### src/rtl/vga_plot_scheduler.sv
// ---------------------------------------------------------------------------
// vga_plot_scheduler
//
// Purpose:
//   Owns the single vga_adapter write port and shares it between NUM_REQ
//   pixel requesters (character sprite, platform drawer, bonus marker).
//   One pixel is granted per cycle in round-robin order and presented on a
//   fully registered output stage. The block can also run a full-screen
//   clear sweep that writes CLEAR_COLOUR to every pixel, row by row.
//
// Ports:
//   clk          system clock
//   resetn       asynchronous, active-low reset
//   req          per-requester pixel request (data held stable while high)
//   req_x        packed x, requester i on [8*i+7:8*i]
//   req_y        packed y, requester i on [7*i+6:7*i]
//   req_colour   packed colour, requester i on [3*i+2:3*i]
//   ack          one-cycle pulse: requester i's pixel was consumed
//   clear_start  pulse: begin a full-screen clear
//   clear_busy   high while clear pixels are being written
//   clear_done   one-cycle pulse after the last clear pixel
//   plot         write strobe to vga_adapter
//   x, y, colour pixel coordinates and colour to vga_adapter
//   dropped      one-cycle pulse: granted pixel was off-screen, not plotted
// ---------------------------------------------------------------------------
module vga_plot_scheduler #(
    parameter int         NUM_REQ      = 3,
    parameter int         X_SIZE       = 160,
    parameter int         Y_SIZE       = 120,
    parameter logic [2:0] CLEAR_COLOUR = 3'b000
) (
    input  logic                 clk,
    input  logic                 resetn,
    input  logic [NUM_REQ-1:0]   req,
    input  logic [8*NUM_REQ-1:0] req_x,
    input  logic [7*NUM_REQ-1:0] req_y,
    input  logic [3*NUM_REQ-1:0] req_colour,
    output logic [NUM_REQ-1:0]   ack,
    input  logic                 clear_start,
    output logic                 clear_busy,
    output logic                 clear_done,
    output logic                 plot,
    output logic [7:0]           x,
    output logic [6:0]           y,
    output logic [2:0]           colour,
    output logic                 dropped
);

    localparam int         PTR_W  = (NUM_REQ > 1) ? $clog2(NUM_REQ) : 1;
    localparam logic [7:0] X_LAST = 8'(X_SIZE - 1);
    localparam logic [6:0] Y_LAST = 7'(Y_SIZE - 1);

    typedef enum logic [0:0] {
        ARB   = 1'b0,
        CLEAR = 1'b1
    } state_t;

    state_t state, state_nxt;

    logic [PTR_W-1:0]   ptr, ptr_nxt;
    logic [7:0]         clr_x, clr_x_nxt;
    logic [6:0]         clr_y, clr_y_nxt;

    logic [NUM_REQ-1:0] ack_nxt;
    logic               plot_nxt;
    logic [7:0]         x_nxt;
    logic [6:0]         y_nxt;
    logic [2:0]         colour_nxt;
    logic               dropped_nxt;
    logic               clear_busy_nxt;
    logic               clear_done_nxt;

    logic [NUM_REQ-1:0] eligible;
    logic               grant_found;
    logic [PTR_W-1:0]   grant_idx;
    int                 cand;

    logic [7:0]         sel_x;
    logic [6:0]         sel_y;
    logic [2:0]         sel_colour;
    logic               sel_in_range;

    // A requester that is being acked this cycle is not eligible again, so a
    // held request is served at most every second cycle and the requester
    // has one cycle to present new data or drop req.
    always_comb begin
        eligible    = req & ~ack;
        grant_found = 1'b0;
        grant_idx   = '0;
        cand        = 0;
        for (int k = 0; k < NUM_REQ; k++) begin
            cand = (int'(ptr) + k) % NUM_REQ;
            if (!grant_found && eligible[cand]) begin
                grant_found = 1'b1;
                grant_idx   = PTR_W'(cand);
            end
        end
    end

    // Extract the winner's pixel and check it against the screen bounds.
    always_comb begin
        sel_x        = req_x[8*int'(grant_idx) +: 8];
        sel_y        = req_y[7*int'(grant_idx) +: 7];
        sel_colour   = req_colour[3*int'(grant_idx) +: 3];
        sel_in_range = (sel_x <= X_LAST) && (sel_y <= Y_LAST);
    end

    // Next-state and next-output logic.
    // The first clear pixel (0,0) is issued on the same edge that accepts
    // clear_start, so clr_x/clr_y always hold the pixel currently on the
    // outputs while in CLEAR. Once the last pixel has been shown, one idle
    // cycle carries clear_done and the block is back in ARB.
    always_comb begin
        state_nxt      = state;
        ptr_nxt        = ptr;
        clr_x_nxt      = clr_x;
        clr_y_nxt      = clr_y;
        ack_nxt        = '0;
        plot_nxt       = 1'b0;
        x_nxt          = x;
        y_nxt          = y;
        colour_nxt     = colour;
        dropped_nxt    = 1'b0;
        clear_busy_nxt = 1'b0;
        clear_done_nxt = 1'b0;

        case (state)
            ARB: begin
                if (clear_start) begin
                    state_nxt      = CLEAR;
                    clr_x_nxt      = '0;
                    clr_y_nxt      = '0;
                    plot_nxt       = 1'b1;
                    x_nxt          = '0;
                    y_nxt          = '0;
                    colour_nxt     = CLEAR_COLOUR;
                    clear_busy_nxt = 1'b1;
                end else if (grant_found) begin
                    ack_nxt[grant_idx] = 1'b1;
                    x_nxt              = sel_x;
                    y_nxt              = sel_y;
                    colour_nxt         = sel_colour;
                    plot_nxt           = sel_in_range;
                    dropped_nxt        = ~sel_in_range;
                    if (int'(grant_idx) == NUM_REQ - 1) begin
                        ptr_nxt = '0;
                    end else begin
                        ptr_nxt = grant_idx + 1'b1;
                    end
                end
            end

            CLEAR: begin
                if ((clr_x == X_LAST) && (clr_y == Y_LAST)) begin
                    state_nxt      = ARB;
                    clr_x_nxt      = '0;
                    clr_y_nxt      = '0;
                    clear_done_nxt = 1'b1;
                end else begin
                    if (clr_x == X_LAST) begin
                        clr_x_nxt = '0;
                        clr_y_nxt = clr_y + 1'b1;
                    end else begin
                        clr_x_nxt = clr_x + 1'b1;
                    end
                    plot_nxt       = 1'b1;
                    x_nxt          = clr_x_nxt;
                    y_nxt          = clr_y_nxt;
                    colour_nxt     = CLEAR_COLOUR;
                    clear_busy_nxt = 1'b1;
                end
            end

            default: begin
                state_nxt = ARB;
            end
        endcase
    end

    // State register.
    always_ff @(posedge clk or negedge resetn) begin
        if (!resetn) begin
            state <= ARB;
        end else begin
            state <= state_nxt;
        end
    end

    // Pointer, clear counters and the registered vga_adapter outputs.
    always_ff @(posedge clk or negedge resetn) begin
        if (!resetn) begin
            ptr        <= '0;
            clr_x      <= '0;
            clr_y      <= '0;
            ack        <= '0;
            plot       <= 1'b0;
            x          <= '0;
            y          <= '0;
            colour     <= '0;
            dropped    <= 1'b0;
            clear_busy <= 1'b0;
            clear_done <= 1'b0;
        end else begin
            ptr        <= ptr_nxt;
            clr_x      <= clr_x_nxt;
            clr_y      <= clr_y_nxt;
            ack        <= ack_nxt;
            plot       <= plot_nxt;
            x          <= x_nxt;
            y          <= y_nxt;
            colour     <= colour_nxt;
            dropped    <= dropped_nxt;
            clear_busy <= clear_busy_nxt;
            clear_done <= clear_done_nxt;
        end
    end

endmodule

### config.mk
export PLATFORM = ihp-sg13g2
export DESIGN_NAME = vga_plot_scheduler
export DESIGN_NICKNAME = d
export VERILOG_FILES = /design/src/rtl/vga_plot_scheduler.sv
export SDC_FILE = /design/constraint.sdc
export NUM_CORES = 1
export LEC_CHECK = 0
export BUFFER_PORTS_ARGS = -buffer_cell sg13g2_buf_2
export CAP_MARGIN = 40
export CORE_ASPECT_RATIO = 1.75
export CORE_MARGIN = 22
export CORE_UTILIZATION = 25
export CTS_CLUSTER_SIZE = 8
export DETAILED_ROUTE_END_ITERATION = 7
export SETUP_SLACK_MARGIN = 0.5
export SLEW_MARGIN = 20
export SYNTH_ARGS = -nofsm -noshare
export SYNTH_HDL_FRONTEND = slang
export SYNTH_SLANG_ARGS = --single-unit
### constraint.sdc
create_clock -name clk -period 1.8 [get_ports clk]
set_clock_uncertainty 0.15 [all_clocks]
set_input_delay 0.09 -clock clk [delete_from_list [all_inputs] [get_ports clk]]
set_output_delay 0.09 -clock clk [all_outputs]
set_load 0.03 [all_outputs]
### ihp-sg13g2_excerpts/config.mk
# From ihp-sg13g2/config.mk (excerpt)
# The design's config.mk overrides what is set with ?=.
export DONT_USE_CELLS += \
sg13g2_lgcp_1 \
sg13g2_sighold \
sg13g2_slgcp_1 \
sg13g2_dfrbp_2
export MIN_ROUTING_LAYER    ?= Metal2
export MAX_ROUTING_LAYER    ?= Metal5
### ihp-sg13g2_excerpts/tech.lef
# From ihp-sg13g2/lef/sg13g2_tech.lef (excerpt)
LAYER Metal1
  TYPE ROUTING ;
  DIRECTION HORIZONTAL ;
  PITCH 0.42 ;
  WIDTH 0.16 ;
END Metal1
LAYER Metal2
  TYPE ROUTING ;
  DIRECTION VERTICAL ;
  PITCH 0.48 ;
  WIDTH 0.20 ;
END Metal2
LAYER Metal3
  TYPE ROUTING ;
  DIRECTION HORIZONTAL ;
  PITCH 0.42 ;
  WIDTH 0.20 ;
END Metal3
LAYER Metal4
  TYPE ROUTING ;
  DIRECTION VERTICAL ;
  PITCH 0.48 ;
  WIDTH 0.20 ;
END Metal4
LAYER Metal5
  TYPE ROUTING ;
  DIRECTION HORIZONTAL ;
  PITCH 0.42 ;
  WIDTH 0.20 ;
END Metal5
# From ihp-sg13g2/lef/sg13g2_stdcell.lef (excerpt)
SITE CoreSite
  CLASS CORE ;
  SIZE 0.48 BY 3.78 ;
END CoreSite
### ihp-sg13g2_excerpts/setRC.tcl
# From ihp-sg13g2/setRC.tcl (excerpt)
# Resistance in kohm and capacitance in pF, per um of wire. Final timing uses extracted values instead.
set_layer_rc -layer Metal2 -resistance 2.53519E-03 -capacitance 1.69121E-04
set_layer_rc -layer Metal3 -resistance 1.54329E-03 -capacitance 1.82832E-04
set_layer_rc -layer Metal4 -resistance 6.31424E-04 -capacitance 1.66454E-04
set_layer_rc -layer Metal5 -resistance 6.84051E-04 -capacitance 8.57431E-05
set_wire_rc -signal -resistance 2.07259E-03 -capacitance 1.73072E-04
set_wire_rc -clock -resistance 2.48603E-03 -capacitance 1.44812E-04
### ihp-sg13g2_excerpts/cells.lib
/* Excerpt of the cell library that the flow read, with its values unchanged. It holds, for a
   selection of cell families, the type with the most instances after synthesis of run 1. Some cells
   of the worst setup path after synthesis of run 1 are included. Some of that path's arcs have
   their delay table, in full. Further tables are examples, with their first few index points only.
   Other cells, attributes and tables are omitted. */
/* ihp-sg13g2/lib/sg13g2_stdcell_typ_1p20V_25C.lib */
library (sg13g2_stdcell_typ_1p20V_25C) {
  delay_model : table_lookup;
  capacitive_load_unit (1,pf);
  leakage_power_unit : "1pW";
  time_unit : "1ns";
  voltage_unit : "1V";
  input_threshold_pct_fall : 50;
  input_threshold_pct_rise : 50;
  nom_temperature : 25;
  nom_voltage : 1.2;
  output_threshold_pct_fall : 50;
  output_threshold_pct_rise : 50;
  slew_lower_threshold_pct_fall : 20;
  slew_lower_threshold_pct_rise : 20;
  slew_upper_threshold_pct_fall : 80;
  slew_upper_threshold_pct_rise : 80;
  operating_conditions (sg13g2_stdcell_typ_1p20V_25C) {
    process : 1;
    temperature : 25;
    voltage : 1.2;
  }
  lu_table_template (TIMING_DELAY_7x7ds1) {
    variable_1 : input_net_transition;
    variable_2 : total_output_net_capacitance;
  }
  power_lut_template (passive_POWER_7x1ds1) {
    variable_1 : input_transition_time;
  }
  cell (sg13g2_a21oi_1) {
    area : 9.072;
    cell_leakage_power : 114.477;
    pin (Y) {
      direction : "output";
      function : "!((A1*A2)+B1)";
      max_capacitance : 0.3;
      timing () {
        related_pin : "A2";
        timing_sense : negative_unate;
        timing_type : combinational;
        cell_fall (TIMING_DELAY_7x7ds1) {
          index_1 ("0.0186, 0.0966, 0.174, 0.3294, 0.6408, 1.263, 2.5074");
          index_2 ("0.001, 0.0234, 0.039, 0.0648, 0.108, 0.18, 0.3");
          values ( \
            "0.0437264, 0.138243, 0.202253, 0.307777, 0.484323, 0.777835, 1.26719", \
            "0.0725252, 0.175583, 0.240124, 0.345771, 0.522307, 0.816419, 1.30523", \
            "0.0914559, 0.207923, 0.275062, 0.381905, 0.558629, 0.85247, 1.34211", \
            "0.117786, 0.261257, 0.336195, 0.449849, 0.629933, 0.924408, 1.41415", \
            "0.153592, 0.344823, 0.436272, 0.566693, 0.762833, 1.06775, 1.55973", \
            "0.200996, 0.46861, 0.587389, 0.752247, 0.983912, 1.32493, 1.84301", \
            "0.265774, 0.637842, 0.805929, 1.027, 1.32473, 1.73945, 2.33171" \
          );
        }
      }
    }
    pin (A1) {
      direction : "input";
      capacitance : 0.00301392;
    }
    pin (A2) {
      direction : "input";
      capacitance : 0.00304949;
    }
    pin (B1) {
      direction : "input";
      capacitance : 0.00287829;
    }
  }
  cell (sg13g2_dfrbpq_1) {
    area : 48.9888;
    cell_leakage_power : 510.516;
    pin (Q) {
      direction : "output";
      function : "IQ";
      max_capacitance : 0.3;
    }
    pin (CLK) {
      direction : "input";
      capacitance : 0.00276968;
      internal_power () {
        rise_power (passive_POWER_7x1ds1) {
          index_1 ("0.0186, 0.0966, 0.174");
          values ( \
            "0.0110468, 0.0106605, 0.0106869" \
          );
        }
      }
    }
    pin (D) {
      direction : "input";
      capacitance : 0.00141962;
    }
    pin (RESET_B) {
      direction : "input";
      capacitance : 0.00508666;
    }
    ff (IQ,IQN) {
      clear : "RESET_B'";
      clocked_on : "CLK";
      next_state : "D";
    }
  }
  cell (sg13g2_mux2_1) {
    area : 18.144;
    cell_leakage_power : 246.339;
    pin (X) {
      direction : "output";
      function : "(!S*A0)+(S*A1)";
      max_capacitance : 0.3;
    }
    pin (A0) {
      direction : "input";
      capacitance : 0.00278055;
    }
    pin (A1) {
      direction : "input";
      capacitance : 0.00288461;
    }
    pin (S) {
      direction : "input";
      capacitance : 0.00505031;
    }
  }
  cell (sg13g2_nand4_1) {
    area : 10.8864;
    pin (Y) {
      direction : "output";
      function : "!(A*B*C*D)";
      max_capacitance : 0.3;
      timing () {
        related_pin : "B";
        timing_sense : negative_unate;
        timing_type : combinational;
        cell_fall (TIMING_DELAY_7x7ds1) {
          index_1 ("0.0186, 0.0966, 0.174, 0.3294, 0.6408, 1.263, 2.5074");
          index_2 ("0.001, 0.0234, 0.039, 0.0648, 0.108, 0.18, 0.3");
          values ( \
            "0.0712232, 0.249198, 0.371532, 0.573904, 0.912287, 1.4768, 2.41725", \
            "0.0971045, 0.281225, 0.404159, 0.607289, 0.945852, 1.51009, 2.45048", \
            "0.115536, 0.311595, 0.435433, 0.638403, 0.97753, 1.54208, 2.48256", \
            "0.142168, 0.366828, 0.495835, 0.701153, 1.0408, 1.60588, 2.54714", \
            "0.179651, 0.458491, 0.602686, 0.821321, 1.16821, 1.73442, 2.67545", \
            "0.235331, 0.597597, 0.774187, 1.02576, 1.4034, 1.98936, 2.93715", \
            "0.322433, 0.80121, 1.02814, 1.34115, 1.78887, 2.44142, 3.4374" \
          );
        }
      }
    }
    pin (A) {
      direction : "input";
      capacitance : 0.00287103;
    }
    pin (B) {
      direction : "input";
      capacitance : 0.00301034;
    }
    pin (C) {
      direction : "input";
      capacitance : 0.00302907;
    }
    pin (D) {
      direction : "input";
      capacitance : 0.00299934;
    }
  }
  cell (sg13g2_nor2_1) {
    area : 7.2576;
    cell_leakage_power : 82.9235;
    pin (Y) {
      direction : "output";
      function : "!(A+B)";
      max_capacitance : 0.3;
    }
    pin (A) {
      direction : "input";
      capacitance : 0.00304068;
    }
    pin (B) {
      direction : "input";
      capacitance : 0.00291906;
    }
  }
  cell (sg13g2_o21ai_1) {
    area : 9.072;
    cell_leakage_power : 126.64;
    pin (Y) {
      direction : "output";
      function : "!((A1+A2)*B1)";
      max_capacitance : 0.3;
    }
    pin (A1) {
      direction : "input";
      capacitance : 0.00337155;
    }
    pin (A2) {
      direction : "input";
      capacitance : 0.0033406;
    }
    pin (B1) {
      direction : "input";
      capacitance : 0.00320963;
    }
  }
}
## Word-level counts from Yosys, hierarchy flattened

Cells that the tools add are included.
Widths: inputs -> output; s select.

- Flip-flop bits (word level): 42
- Bits of input ports: 60
- Output and inout bits: 25
- Word-level logic and storage cells: 103

- Add/sub/neg operators: 5
- $mul: 2
- Divide/modulo/power cells: 3
- $lt $le $gt $ge: 7
- Equality and inequality tests: 6
- Shifts and indexed selects: 3
- Multiplexer cells: 52
- Bitwise gates (word level): 5
- Reduce and logical (&&, ||, !) cells: 9

Operator list:

| cell | number |
|---|---|
| $lt 32x4->1 const B | 3 |
| $mod 32x3->32 const B | 2 |
| $mux 8 | 6 |
| $mux 7 | 6 |
| $mod 3x3->32 const B | 1 |
| $pmux 8 s2 | 2 |
| $pmux 7 s2 | 2 |
| $shiftx 24x6->8 | 1 |
| $shiftx 21x6->7 | 1 |
| $mux 1 | 19 |
| $mux 3 | 6 |
| $shiftx 9x5->3 | 1 |
| $add 8x1->8 const B | 1 |
| $eq 8x8->1 const B | 1 |
| $le 8x8->1 const B | 1 |
| $mux 2 | 4 |
| $add 7x1->7 const B | 1 |
| $eq 7x7->1 const B | 1 |
| $le 7x7->1 const B | 1 |
| $bmux 1 s2 | 3 |
| $pmux 3 s2 | 1 |
| $logic_and 1x1->1 | 5 |
| $mul 3x2->5 const A | 1 |
| $mul 2x2->4 const A | 1 |
| other kinds (16) | 21 |

## Longest topological paths before layout

Gate-level depths: netlist of run 1.

- Depth after elaboration: 20
- Depth in mapped cells: 9
- Gate-level depth less buffers: 7

## Least setup slack after synthesis of run 1

Ideal clock, no wire load.

- Kind: reg2reg
- Start: register clr_x[0]
- End: register y[6]
- Library setup time: 0.123 ns
- Data arrival time: 1.317 ns
- Data required time: 1.527 ns
- Setup slack: 0.210 ns
- Cell stages (with the launch flop): 8
- Buffers on the path: 0
- Clock period less this slack: 1.590 ns
- Cell sequence: dfrbpq_1 > nand4_1 > nor4_2 > nand4_1 > nor2_1 > xnor2_1 > a21oi_1 > a21oi_1

- Cells in the longest elaborated chain, start to end: 4
- Elaborated cells on any way between the ends: 7
- Classes of those cells: 2 x eq/ne; 3 x mux; 2 x reduce/logical

RTL lines:

| item | RTL line | source |
|---|---|---|
| start: declaration | 61 | `logic [7:0] clr_x, clr_x_nxt;` |
| start signal: assignment | 205 | `clr_x <= clr_x_nxt;` |
| $eq 8x8->1 * | 154, 160 |  |
| $mux 7 or $logic_and 1x1->1 (tied branches) | 160, 154 |  |
| $mux 7 or $ne 2x2->1 (tied branches) | n/a |  |
| $pmux 7 s2 or $reduce_and 2->1 (tied branches) | n/a |  |
| end signal: assignment | 210 | `y <= y_nxt;` |
| end: declaration | 44 | `output logic [6:0] y,` |

Every way passes the cells marked *; elsewhere a longest branch is shown, timed or not. The select of a mux whose other input is x is not followed.
A chain may end at the register's enable or synchronous reset.

## Worst setup path after layout of run 1

- Start: register ptr[1]
- End: register plot

- Cells in the longest elaborated chain, start to end: 18
- Elaborated cells on any way between the ends: 33
- Classes of those cells: 2 x add/sub; 1 x mul; 3 x div; 2 x order compare; 2 x shift; 18 x mux; 5 x reduce/logical

RTL lines:

| item | RTL line | source |
|---|---|---|
| start: declaration | 60 | `logic [PTR_W-1:0] ptr, ptr_nxt;` |
| start signal: assignment | 204 | `ptr <= ptr_nxt;` |
| branches (longest 15 deep; another with $mod 32x3->32) | n/a |  |
| $mux 1 * | 138 | `end else if (grant_found) begin` |
| $mux 1 * | 129 | `if (clear_start) begin` |
| $pmux 1 s2 * | 127 | `case (state)` |
| named net plot_nxt | 65 | `logic plot_nxt;` |
| end signal: assignment | 208 | `plot <= plot_nxt;` |
| end: declaration | 42 | `output logic plot,` |

Mark *: on every way through the listed nets, which the timed path passes. The select of a mux whose other input is x is not followed.

## Use of the excerpt's cells after synthesis of run 1

Instances and area:

| cell | number | area (µm²) |
|---|---|---|
| nor2_1 | 45 | 326.6 |
| dfrbpq_1 | 42 | 2057.5 |
| o21ai_1 | 29 | 263.1 |
| a21oi_1 | 28 | 254.0 |
| mux2_1 | 17 | 308.4 |
| nand4_1 | 4 | 43.5 |
| types not in the excerpt (25) | 133 | 1340.6 |
| all cells | 298 | 4593.8 |

## Slew, load and delay along the worst setup path after synthesis of run 1

Ideal clock, no wire load.

- Kind: reg2reg
- Clock arrival at the launching flip-flop: 0.0000 ns

Arcs:

| cell | timing arc | edges | input slew (ns) | load capacitance (pF) | cell delay (ns) | arrival at the output (ns) |
|---|---|---|---|---|---|---|
| dfrbpq_1 | CLK->Q | rise->rise | 0.0000 | 0.0232 | 0.2118 | 0.2118 |
| nand4_1 | B->Y | rise->fall | 0.1023 | 0.0188 | 0.2457 | 0.4576 |
| nor4_2 | C->Y | fall->rise | 0.2392 | 0.0165 | 0.2410 | 0.6985 |
| nand4_1 | C->Y | rise->fall | 0.2164 | 0.0139 | 0.2427 | 0.9413 |
| nor2_1 | B->Y | fall->rise | 0.1974 | 0.0079 | 0.1264 | 1.0676 |
| xnor2_1 | B->Y | rise->rise | 0.1110 | 0.0031 | 0.1107 | 1.1783 |
| a21oi_1 | A2->Y | rise->fall | 0.0709 | 0.0030 | 0.0720 | 1.2503 |
| a21oi_1 | A2->Y | fall->rise | 0.0438 | 0.0014 | 0.0665 | 1.3168 |

- Data arrival time: 1.3168 ns
- Data required time: 1.5268 ns
- Setup slack: 0.2100 ns

==> impl_metrics.py, run 1 <==
metrics = {
    "finish": {
        "n_antenna_cell": 0,
        "final_util_pct": 36.4,
        "syn_to_final_growth_pct": 44.0,
        "layout.nets": 522,
        "area.sequential_um2": 2070,
        "layout-drive-gt1-share_pct": 39.6,
        "instances_no_fill": 467,
        "multi_input_comb_area_um2": 2540,
        "num-fill-cells": 1180,
    },
    "power": {
        "fin_total_pwr_uw": 3050,
        "power.static_leakage_uw": 0.765,
        "vdd_ir_drop_max_uv": 2850,
        "powerDensity_nw_per_um2": 461,
    },
    "synth": {
        "synth.top_cells.by_area": "sg13g2_dfrbpq_1 (45%), sg13g2_nor2_1 (7.1%), sg13g2_mux2_1 (6.7%), sg13g2_o21ai_1 (5.7%), sg13g2_a21oi_1 (5.5%)",
        "syn-num-nets": 358,
        "synth_top_cell_area_share_pct": 44.8,
        "netlist-cell-type-count": 31,
        "ys_ff_latch": 42,
        "synth_top_area_cell": "sg13g2_dfrbpq_1",
        "post_synth_inst_count": 298,
        "synth_seq_area_share_pct": 44.8,
        "ys.warnings.count": 1,
        "synthesis.area_um2": 4590,
        "synth-main-ff-cell": "sg13g2_dfrbpq_1",
        "mean_syn_cell_area_um2": 15.4,
        "synth_most_common_cell": "sg13g2_nor2_1",
        "synthTopCellsByCount": "sg13g2_nor2_1 (45), sg13g2_dfrbpq_1 (42), sg13g2_o21ai_1 (29)",
    },
    "route": {
        "vias": 2858,
        "remaining_drc_errors": 0,
        "initialDrtViolationCount": 184,
        "drt_pass1_iterations": 4,
        "ant_nets": 0,
        "wl_per_cell_um": 29.5,
        "detail_route.wirelength_mm": 13.8,
        "post_drt_via_cell_ratio": 6.12,
    },
    "setup_path": {
        "setup.worst_path.end": "plot",
        "crit_path_max_incr_delay_ps": 190,
        "critPathKind": "flip-flop to flip-flop",
        "crit_path_top_delay_cell": "sg13g2_dfrbpq_2",
        "worstSetupStartpoint": "ptr[1]",
        "startpoint_type": "flip-flop",
        "critPathTopFamily": "buffers and inverters",
        "worst-r2r-cell-count": 11,
        "regToRegEndpoint": "plot",
        "worstPathBufferInverterCount": 4,
        "cp_num_cells": 11,
        "regToRegStartpoint": "ptr[1]",
        "setup.reg_to_reg.worst_slack_ps": 190,
        "worst_ep_required_time_ps": 1700,
        "crit_path_end_kind": "flip-flop",
        "cp.arrival_ps": 1510,
        "cp_max_fo": 3,
        "crit_chain": "buf_2 > nor2b_2 > a221oi_1 > buf_2 > buf_1 > buf_8 > nand2b_1 > nand3_1 > o21ai_1 > o21ai_1 > and3_1",
    },
    "placement": {
        "place.gp.congestion": 0.562,
        "port_buffers": 84,
        "hpwlAfterDp_mm": 11.0,
        "post-place-cells": 397,
    },
    "clocking": {
        "cts_buffers": 9,
        "clk_transition_reported_paths_ps": 30,
        "htree_num_levels": 3,
        "cts-root-buf": "sg13g2_buf_8",
        "clk-insertion-delay-late_ps": 170,
        "cts_tree": "done",
        "clock_sinks": 42,
        "cts.path.max_buffers": 2,
    },
    "run": {
        "max_cap_violations": 0,
    },
    "global_route": {
        "gr-usage-all-layers_pct": 5.67,
        "largest_net_degree_at_the_start_of_global_routing": 9,
        "antenna_violations_before_repair": 0,
        "wire_length_of_the_first_global_routing_pass_mm": 20.2,
        "leftover_overflow_at_the_end_of_global_routing": 0,
        "via_count_of_the_first_global_routing_pass": 2770,
    },
    "die": {
        "starting_density_of_the_core_pct": 25.3,
        "ioPinCount": 85,
        "die_height_um": 223,
        "n_tap_cell": 0,
        "dieArea_um2": 32700,
        "core_area_um2": 18200,
        "rows": 47,
        "chipWidth_um": 146,
    },
    "timing": {
        "period_minus_slack_ps": 1610,
        "fin_hold_ws_ps": 23.8,
        "slew_violations": 0,
        "final-hold-violation-count": 0,
        "unrepaired_setup_endpoints_after_global_routing": "true",
        "slew-limit-headroom_pct": 89.9,
        "totalNegativeSetupSlack_ps": 0,
        "clock.fmax_mhz": 622,
        "fanout_violations": 0,
        "timing.final.setup_violations": 0,
        "slew_of_the_pin_with_the_lowest_slew_margin_ps": 254,
        "final.period_utilization_pct": 89.3,
    },
    "run_status": {
        "run_status": "completed",
    },
    "worst_hold_path": {
        "min_path_type": "input port to flip-flop",
    },
}
## cell usage in the layout (no fill, tap or decap), types with 5 or more instances in the layout
cell / count
sg13g2_a221oi_1: 6
sg13g2_nand3_1: 11
sg13g2_mux2_1: 17
sg13g2_dfrbpq_2: 9
sg13g2_nor3_2: 5
sg13g2_a21o_1: 14
sg13g2_a22oi_1: 7
sg13g2_o21ai_1: 29
sg13g2_nand2_1: 13
sg13g2_a21oi_1: 19
sg13g2_xnor2_1: 9
sg13g2_buf_2: 99
sg13g2_buf_8: 21
sg13g2_buf_1: 52
sg13g2_inv_1: 22
sg13g2_a21oi_2: 9
sg13g2_dfrbpq_1: 33
sg13g2_nor2_2: 19
sg13g2_nor2_1: 26
## kinds of logic after synthesis
group	share of synthesized area [%]
multiplexers	7.15
flip-flops	44.8
AO/OA/AOI/OAI	18.7
XOR/XNOR	3.48
AND/OR/NAND/NOR	21.0
buffers and inverters	4.90
## area by class of cell
cell class              count  share of cell area, %
clock buffers              10                   3.32
clock inverters             6                  0.494
inverters                  16                   1.32
multi-input cells         226                   38.5
flip-flops and latches     42                   31.4
repair buffers            167                   25.0
## layer usage
metal | vias to the layer above | GRT usage, % | wire length, µm
Metal5 | - | 0 | 5
Metal2 | 1326 | 15.3 | 7510
Metal4 | 4 | 0.643 | 846
Metal3 | 113 | 7.69 | 5430
Metal1 | 1415 | - | -
## through the flow
stage               worst slack [ps]  cell area, µm²
floorplan                        285            4760
global placement                79.4            5530
detailed placement              69.5            5530
CTS                              258            6320
global route                    95.5            6610
finish                           193            6610
## how the worst min path moves through the flow
stage / start / end / cells past startpoint
2_1_floorplan: resetn / clear_busy / 0
3_3_place_gp: x[7] / x[7] / 2
3_5_place_dp: y[4] / y[4] / 2
4_1_cts: req_x[11] / x[3] / 3
5_1_grt: req_x[10] / x[2] / 3
6_report: req_x[10] / x[2] / 3
## worst reg2reg max path: stages (launching register included)
cell and delay (ps):
sg13g2_dfrbpq_2 190, sg13g2_buf_2 80, sg13g2_nor2b_2 80, sg13g2_a221oi_1 150
sg13g2_buf_2 130, sg13g2_buf_1 100, sg13g2_buf_8 90, sg13g2_nand2b_1 80
sg13g2_nand3_1 60, sg13g2_o21ai_1 60, sg13g2_o21ai_1 150, sg13g2_and3_1 160
## what timing repair did
item                                   CTS  global route
endpoints found under the hold margin    1             0
hold buffers                             1             0
setup endpoints to repair               34            33
setup buffers                           33            20
pin swaps                               32            20
resized for setup                       49            27
## report_power, final
group,internal (µW),switching (µW)
Combinational,374,422
Sequential,1520,95.8
Clock,383,252
Total,2280,770
## registers in the layout, indices dropped and copies added (netlist names)
name        count
x               8
y               7
clr_x           8
dropped         1
ack             3
clear_done      1
plot            1
clear_busy      1
colour          3
clr_y           7
ptr             2
(Power assumes the default switching activity.)
==> run 2: changes to the inputs <==
--- a/config.mk
+++ b/config.mk
@@ -13,4 +13,5 @@
 export CTS_CLUSTER_SIZE = 8
 export DETAILED_ROUTE_END_ITERATION = 7
+export GPL_TIMING_DRIVEN = 1
 export SETUP_SLACK_MARGIN = 0.5
 export SLEW_MARGIN = 20
==> constraint.sdc (replaced) <==
create_clock -name clk -period 1.6 [get_ports clk]
set_clock_uncertainty 0.15 [all_clocks]
set_input_delay 0.24 -clock clk [delete_from_list [all_inputs] [get_ports clk]]
set_output_delay 0.24 -clock clk [all_outputs]
set_load 0.03 [all_outputs]
==> run 2 against run 1 <==
Compared with the run above: hold slack better by 120 ps; total power up 14%; fmax up 0.65%; non-clock buffer count up 33; flip-flop and latch count unchanged; core utilization up 2.3 points; wire length up 3.9%; register-to-register slack worse by 190 ps; worst setup slack worse by 190 ps; critical path depth unchanged; clock power up 15%; largest cell class unchanged; first-iteration DRC count down 0.54%.
==> impl_metrics.py, run 2 (synthesis gave the netlist of run 1 again) <==
metrics = {
    "timing": {
        "unrepaired_setup_endpoints_after_global_routing": "true",
        "totalNegativeSetupSlack_ps": 0,
        "slew_of_the_pin_with_the_lowest_slew_margin_ps": 233,
        "timing.final.setup_violations": 0,
        "clock.fmax_mhz": 626,
        "period_minus_slack_ps": 1600,
        "slew_violations": 0,
        "final-hold-violation-count": 0,
        "slew-limit-headroom_pct": 90.7,
        "fanout_violations": 0,
        "fin_hold_ws_ps": 147,
        "final.period_utilization_pct": 99.8,
    },
    "placement": {
        "instance_area_after_placement_um2": 5800,
        "place.gp.congestion": 0.576,
        "port_buffers": 84,
        "hpwlAfterDp_mm": 11.0,
    },
    "clocking": {
        "clk_transition_reported_paths_ps": 30,
        "cts.path.max_buffers": 2,
        "cts-root-buf": "sg13g2_buf_8",
        "cts_buffers": 9,
        "clock_sinks": 42,
        "cts_tree": "done",
        "clk-insertion-delay-late_ps": 180,
        "htree_num_levels": 3,
    },
    "setup_path": {
        "cp.arrival_ps": 1490,
        "worst-r2r-cell-count": 11,
        "cp_max_fo": 3,
        "critPathKind": "flip-flop to flip-flop",
        "crit_path_end_kind": "flip-flop",
        "worst_ep_required_time_ps": 1490,
        "startpoint_type": "flip-flop",
    },
    "die": {
        "core_area_um2": 18200,
        "dieArea_um2": 32700,
        "die_height_um": 223,
        "n_tap_cell": 0,
        "rows": 47,
        "ioPinCount": 85,
        "starting_density_of_the_core_pct": 25.3,
        "chipWidth_um": 146,
    },
    "route": {
        "wl_per_cell_um": 28.7,
        "vias": 2972,
        "ant_nets": 0,
        "detail_route.wirelength_mm": 14.3,
        "post_drt_via_cell_ratio": 5.94,
        "drt_pass1_iterations": 4,
        "initialDrtViolationCount": 183,
        "remaining_drc_errors": 0,
    },
    "power": {
        "seqPwrFrac_pct": 52.2,
        "powerDensity_nw_per_um2": 493,
        "internal_power_uw": 2590,
        "vdd_ir_drop_max_uv": 5420,
        "switching_share_pct": 25.4,
        "fin_total_pwr_uw": 3470,
        "p_clk_share_pct": 21.0,
        "power.static_leakage_uw": 0.746,
        "combinationalPowerShare_pct": 26.8,
        "switchingPower_uw": 881,
    },
    "finish": {
        "layout.nets": 555,
        "mostFrequentLayoutCell": "sg13g2_buf_2",
        "final_cell_area_um2": 7040,
        "num-fill-cells": 1153,
        "n_antenna_cell": 0,
        "final_util_pct": 38.8,
        "layout-drive-gt1-share_pct": 40.6,
        "reg_top3": "clr_x x8, x x8",
        "syn_to_final_growth_pct": 53.2,
        "layout_common_cells": "sg13g2_buf_2 (104), sg13g2_buf_1 (67), sg13g2_buf_8 (35)",
    },
    "worst_hold_path": {
        "min_path_type": "input port to flip-flop",
        "holdPathStages": 3,
    },
    "global_route": {
        "via_count_of_the_first_global_routing_pass": 2916,
        "leftover_overflow_at_the_end_of_global_routing": 0,
        "wire_length_of_the_first_global_routing_pass_mm": 20.4,
        "gr-usage-all-layers_pct": 5.74,
        "largest_net_degree_at_the_start_of_global_routing": 9,
        "antenna_violations_before_repair": 0,
    },
    "run_status": {
        "run_status": "completed",
    },
    "run": {
        "max_cap_violations": 0,
    },
}
[run 2: cell count changes in the layout (fill, tap and decap cells not counted), moves of 2 or more]
cell,before,now
sg13g2_buf_1,52,67
sg13g2_buf_8,21,35
sg13g2_buf_2,99,104
sg13g2_nand2_1,13,11
sg13g2_nand2_2,4,6
sg13g2_nand2b_1,4,6
sg13g2_nand2b_2,3,1
[run 2: layer usage]
metal	vias to the layer above	wire length [µm]	part of all wire, %	global-route usage (%)
Metal1	1487	-	-	-
Metal4	0	894	6.2	0.224
Metal2	1376	7850	55	15.8
Metal3	109	5580	39	7.87
Metal5	-	0	0	0
[run 2: final cells by class]
class	count	area, µm²	share of cell area, %
Inverter	16	88.9	1.26
Sequential cell	42	2070	29.5
Multi-Input combinational cell	226	2530	36.0
Clock buffer	10	220	3.12
Clock inverter	6	32.7	0.464
Timing Repair Buffer	200	2090	29.7
[run 2: worst paths after layout]
check                       startpoint          to  slack (ps)
setup / recovery                ptr[1]     dropped           3
hold / removal             clear_start    clr_y[6]         150
setup reg to reg                ptr[1]     dropped           3
hold reg to reg                   x[2]        x[2]         160
max in group asynchronous       resetn  clear_done         750
min in group asynchronous       resetn        x[0]         170
[run 2: timing repair]
action | CTS | global route
hold buffers | 0 | 0
setup buffers | 36 | 16
pin swaps | 23 | 40
endpoints found under the setup margin | 43 | 41
gates resized for setup | 44 | 59
[run 2: worst max-delay path, stage by stage (launching register included)]
cell	delay (ps)
sg13g2_dfrbpq_2	190
sg13g2_nand2b_2	120
sg13g2_buf_1	80
sg13g2_a221oi_1	180
sg13g2_buf_1	120
sg13g2_or3_1	100
sg13g2_buf_2	90
sg13g2_nor2_2	30
sg13g2_nor3_2	130
sg13g2_o21ai_1	110
sg13g2_buf_1	100
sg13g2_a21oi_2	80
[run 2: metrics by stage]
| stage | std cells | setup slack [ps] |
|---|---|---|
| finish | 500 | 3.18 |
| global route | 500 | -91.0 |
| CTS | 484 | 42.9 |
| detailed placement | 432 | -88.0 |
| global placement | 432 | -77.4 |
| floorplan | 298 | 49.3 |
[run 2: power groups by stage]
stage / logic (µW) / clock network [µW] / registers [µW]
detailed placement: 746 / 0 / 1830
CTS: 840 / 735 / 1810
finish: 928 / 729 / 1810
global route: 1000 / 777 / 1830
floorplan: 374 / 0 / 1900
global placement: 737 / 0 / 1820
==> run 3: changes to the inputs <==
CORE_UTILIZATION = 30   (was 25)
==> run 3 against run 2 <==
Compared with the run above: non-clock buffer count is 20 lower; flip-flop and latch count stayed put; first-iteration DRC count is 5.5% lower; critical path type unchanged; critical endpoint is now y[6]; hold slack worse by 8.5 ps; register-to-register slack hardly changed.
==> impl_metrics.py, run 3 (synthesis gave the netlist of run 1 again) <==
metrics = {
    "setup_path": {
        "startpoint_type": "flip-flop",
        "worst-r2r-cell-count": 10,
        "cp.arrival_ps": 1490,
        "worst_ep_required_time_ps": 1500,
        "critPathKind": "flip-flop to flip-flop",
        "regToRegStartpoint": "clr_x[6]",
        "crit_path_end_kind": "flip-flop",
        "regToRegEndpoint": "y[6]",
        "setup.reg_to_reg.worst_slack_ps": 10,
        "cp_max_fo": 4,
    },
    "global_route": {
        "largest_net_degree_at_the_start_of_global_routing": 9,
        "gr-usage-all-layers_pct": 6.59,
        "via_count_of_the_first_global_routing_pass": 2781,
        "leftover_overflow_at_the_end_of_global_routing": 0,
        "wire_length_of_the_first_global_routing_pass_mm": 20.0,
        "antenna_violations_before_repair": 0,
    },
    "timing": {
        "period_minus_slack_ps": 1590,
        "slew-limit-headroom_pct": 90.0,
        "slew_of_the_pin_with_the_lowest_slew_margin_ps": 250,
        "fanout_violations": 0,
        "slew_violations": 0,
        "unrepaired_setup_endpoints_after_global_routing": "true",
        "timing.final.setup_violations": 0,
        "fin_hold_ws_ps": 138,
        "final.period_utilization_pct": 99.1,
        "clock.fmax_mhz": 630,
        "final-hold-violation-count": 0,
    },
    "run": {
        "max_cap_violations": 0,
    },
    "worst_hold_path": {
        "holdPathStages": 3,
        "min_path_type": "input port to flip-flop",
        "min_from": "clear_start",
        "hold_path_end": "clr_y[6]",
    },
    "clocking": {
        "cts-root-buf": "sg13g2_buf_8",
        "cts.path.max_buffers": 2,
        "cts_buffers": 9,
        "clk-insertion-delay-late_ps": 180,
        "cts_tree": "done",
        "cts_hold_buf": 0,
        "htree_num_levels": 3,
        "clock_sinks": 42,
        "clk_transition_reported_paths_ps": 30,
    },
    "die": {
        "n_tap_cell": 0,
        "die_height_um": 208,
        "rows": 43,
        "starting_density_of_the_core_pct": 30.4,
        "core_area_um2": 15100,
        "dieArea_um2": 28600,
        "chipWidth_um": 138,
        "ioPinCount": 85,
    },
    "power": {
        "vdd_ir_drop_max_uv": 5700,
        "powerDensity_nw_per_um2": 506,
        "fin_total_pwr_uw": 3440,
        "power.static_leakage_uw": 0.564,
    },
    "route": {
        "ant_nets": 0,
        "wl_metal2_mm": 8.03,
        "metal4_length_um": 687,
        "routed-wl-metal3_mm": 5.06,
        "wl_per_cell_um": 28.7,
        "post_drt_via_cell_ratio": 5.97,
        "initialDrtViolationCount": 173,
        "drt_pass1_iterations": 4,
        "vias": 2867,
        "detail_route.wirelength_mm": 13.8,
        "remaining_drc_errors": 0,
    },
    "finish": {
        "layout-drive-gt1-share_pct": 43.3,
        "syn_to_final_growth_pct": 48.1,
        "layout.nets": 535,
        "instances_no_fill": 480,
        "final_util_pct": 44.9,
        "final_cell_area_um2": 6800,
        "reg_top3": "clr_x x8, x x8",
        "layout_common_cells": "sg13g2_buf_2 (109), sg13g2_buf_1 (55), sg13g2_dfrbpq_1 (33)",
        "mostFrequentLayoutCell": "sg13g2_buf_2",
        "n_antenna_cell": 0,
    },
    "placement": {
        "instance_area_after_placement_um2": 5750,
        "place.gp.congestion": 0.574,
        "port_buffers": 84,
        "hpwlAfterDp_mm": 11.0,
        "post-place-cells": 424,
    },
    "run_status": {
        "run_status": "completed",
    },
}
-- run 3: cell count changes in the layout (fill, tap and decap cells not counted), sizes merged --
cell,delta
buf,-20
-- run 3: power breakdown --
part,switching [µW],internal (µW)
clock,294,431
sequential,103,1710
combinational,485,420
total,882,2560
-- run 3: how the worst max path moves through the flow --
stage	startpoint	end	slack, ps	cells after the start
floorplan	req[0]	plot	50	8
global placement	req[2]	x[4]	-2	8
detailed placement	req[0]	colour[1]	-30	9
CTS	ptr[1]	plot	110	9
global route	clr_y[4]	y[6]	-30	8
finish	clr_x[6]	y[6]	10	10
-- run 3: through the flow --
| step | TNS [ps] | setup slack [ps] |
|---|---|---|
| 3_5_place_dp | -96.0 | -32.5 |
| 5_1_grt | -166 | -34.5 |
| 4_1_cts | 0 | 115 |
| 2_1_floorplan | 0 | 49.3 |
| 3_3_place_gp | -1.80 | -1.80 |
| 6_report | 0 | 13.9 |
-- run 3: critical path: stages, from the launching register on --
cell             delay, ps
sg13g2_dfrbpq_1        190
sg13g2_nand2b_1        170
sg13g2_nor4_2          150
sg13g2_buf_4           140
sg13g2_buf_8            70
sg13g2_and4_2          190
sg13g2_buf_1            90
sg13g2_nor2_2           30
sg13g2_a221oi_1        110
sg13g2_a21oi_1          90
sg13g2_a21oi_1          80
-- run 3: layout make-up --
class                           instances  area [µm²]
Multi-Input combinational cell        226        2580
Sequential cell                        42        2070
Clock buffer                           10         220
Timing Repair Buffer                  180        1810
Clock inverter                          6        32.7
Fill cell                             946        8330
Inverter                               16        88.9
-- run 3: repair_timing --
action | in CTS | in global routing
setup buffers | 21 | 19
setup endpoints to repair | 42 | 39
hold endpoints to repair | 0 | 0
gates cloned | 0 | 0
pin swaps | 23 | 30
resized for setup | 43 | 49
-- run 3: routing by layer --
| metal | part of all wire [%] | GRT usage [%] |
|---|---|---|
| Metal2 | 58 | 19.6 |
| Metal5 | 0.022 | 0 |
| Metal3 | 37 | 8.32 |
| Metal4 | 5.0 | 0.134 |
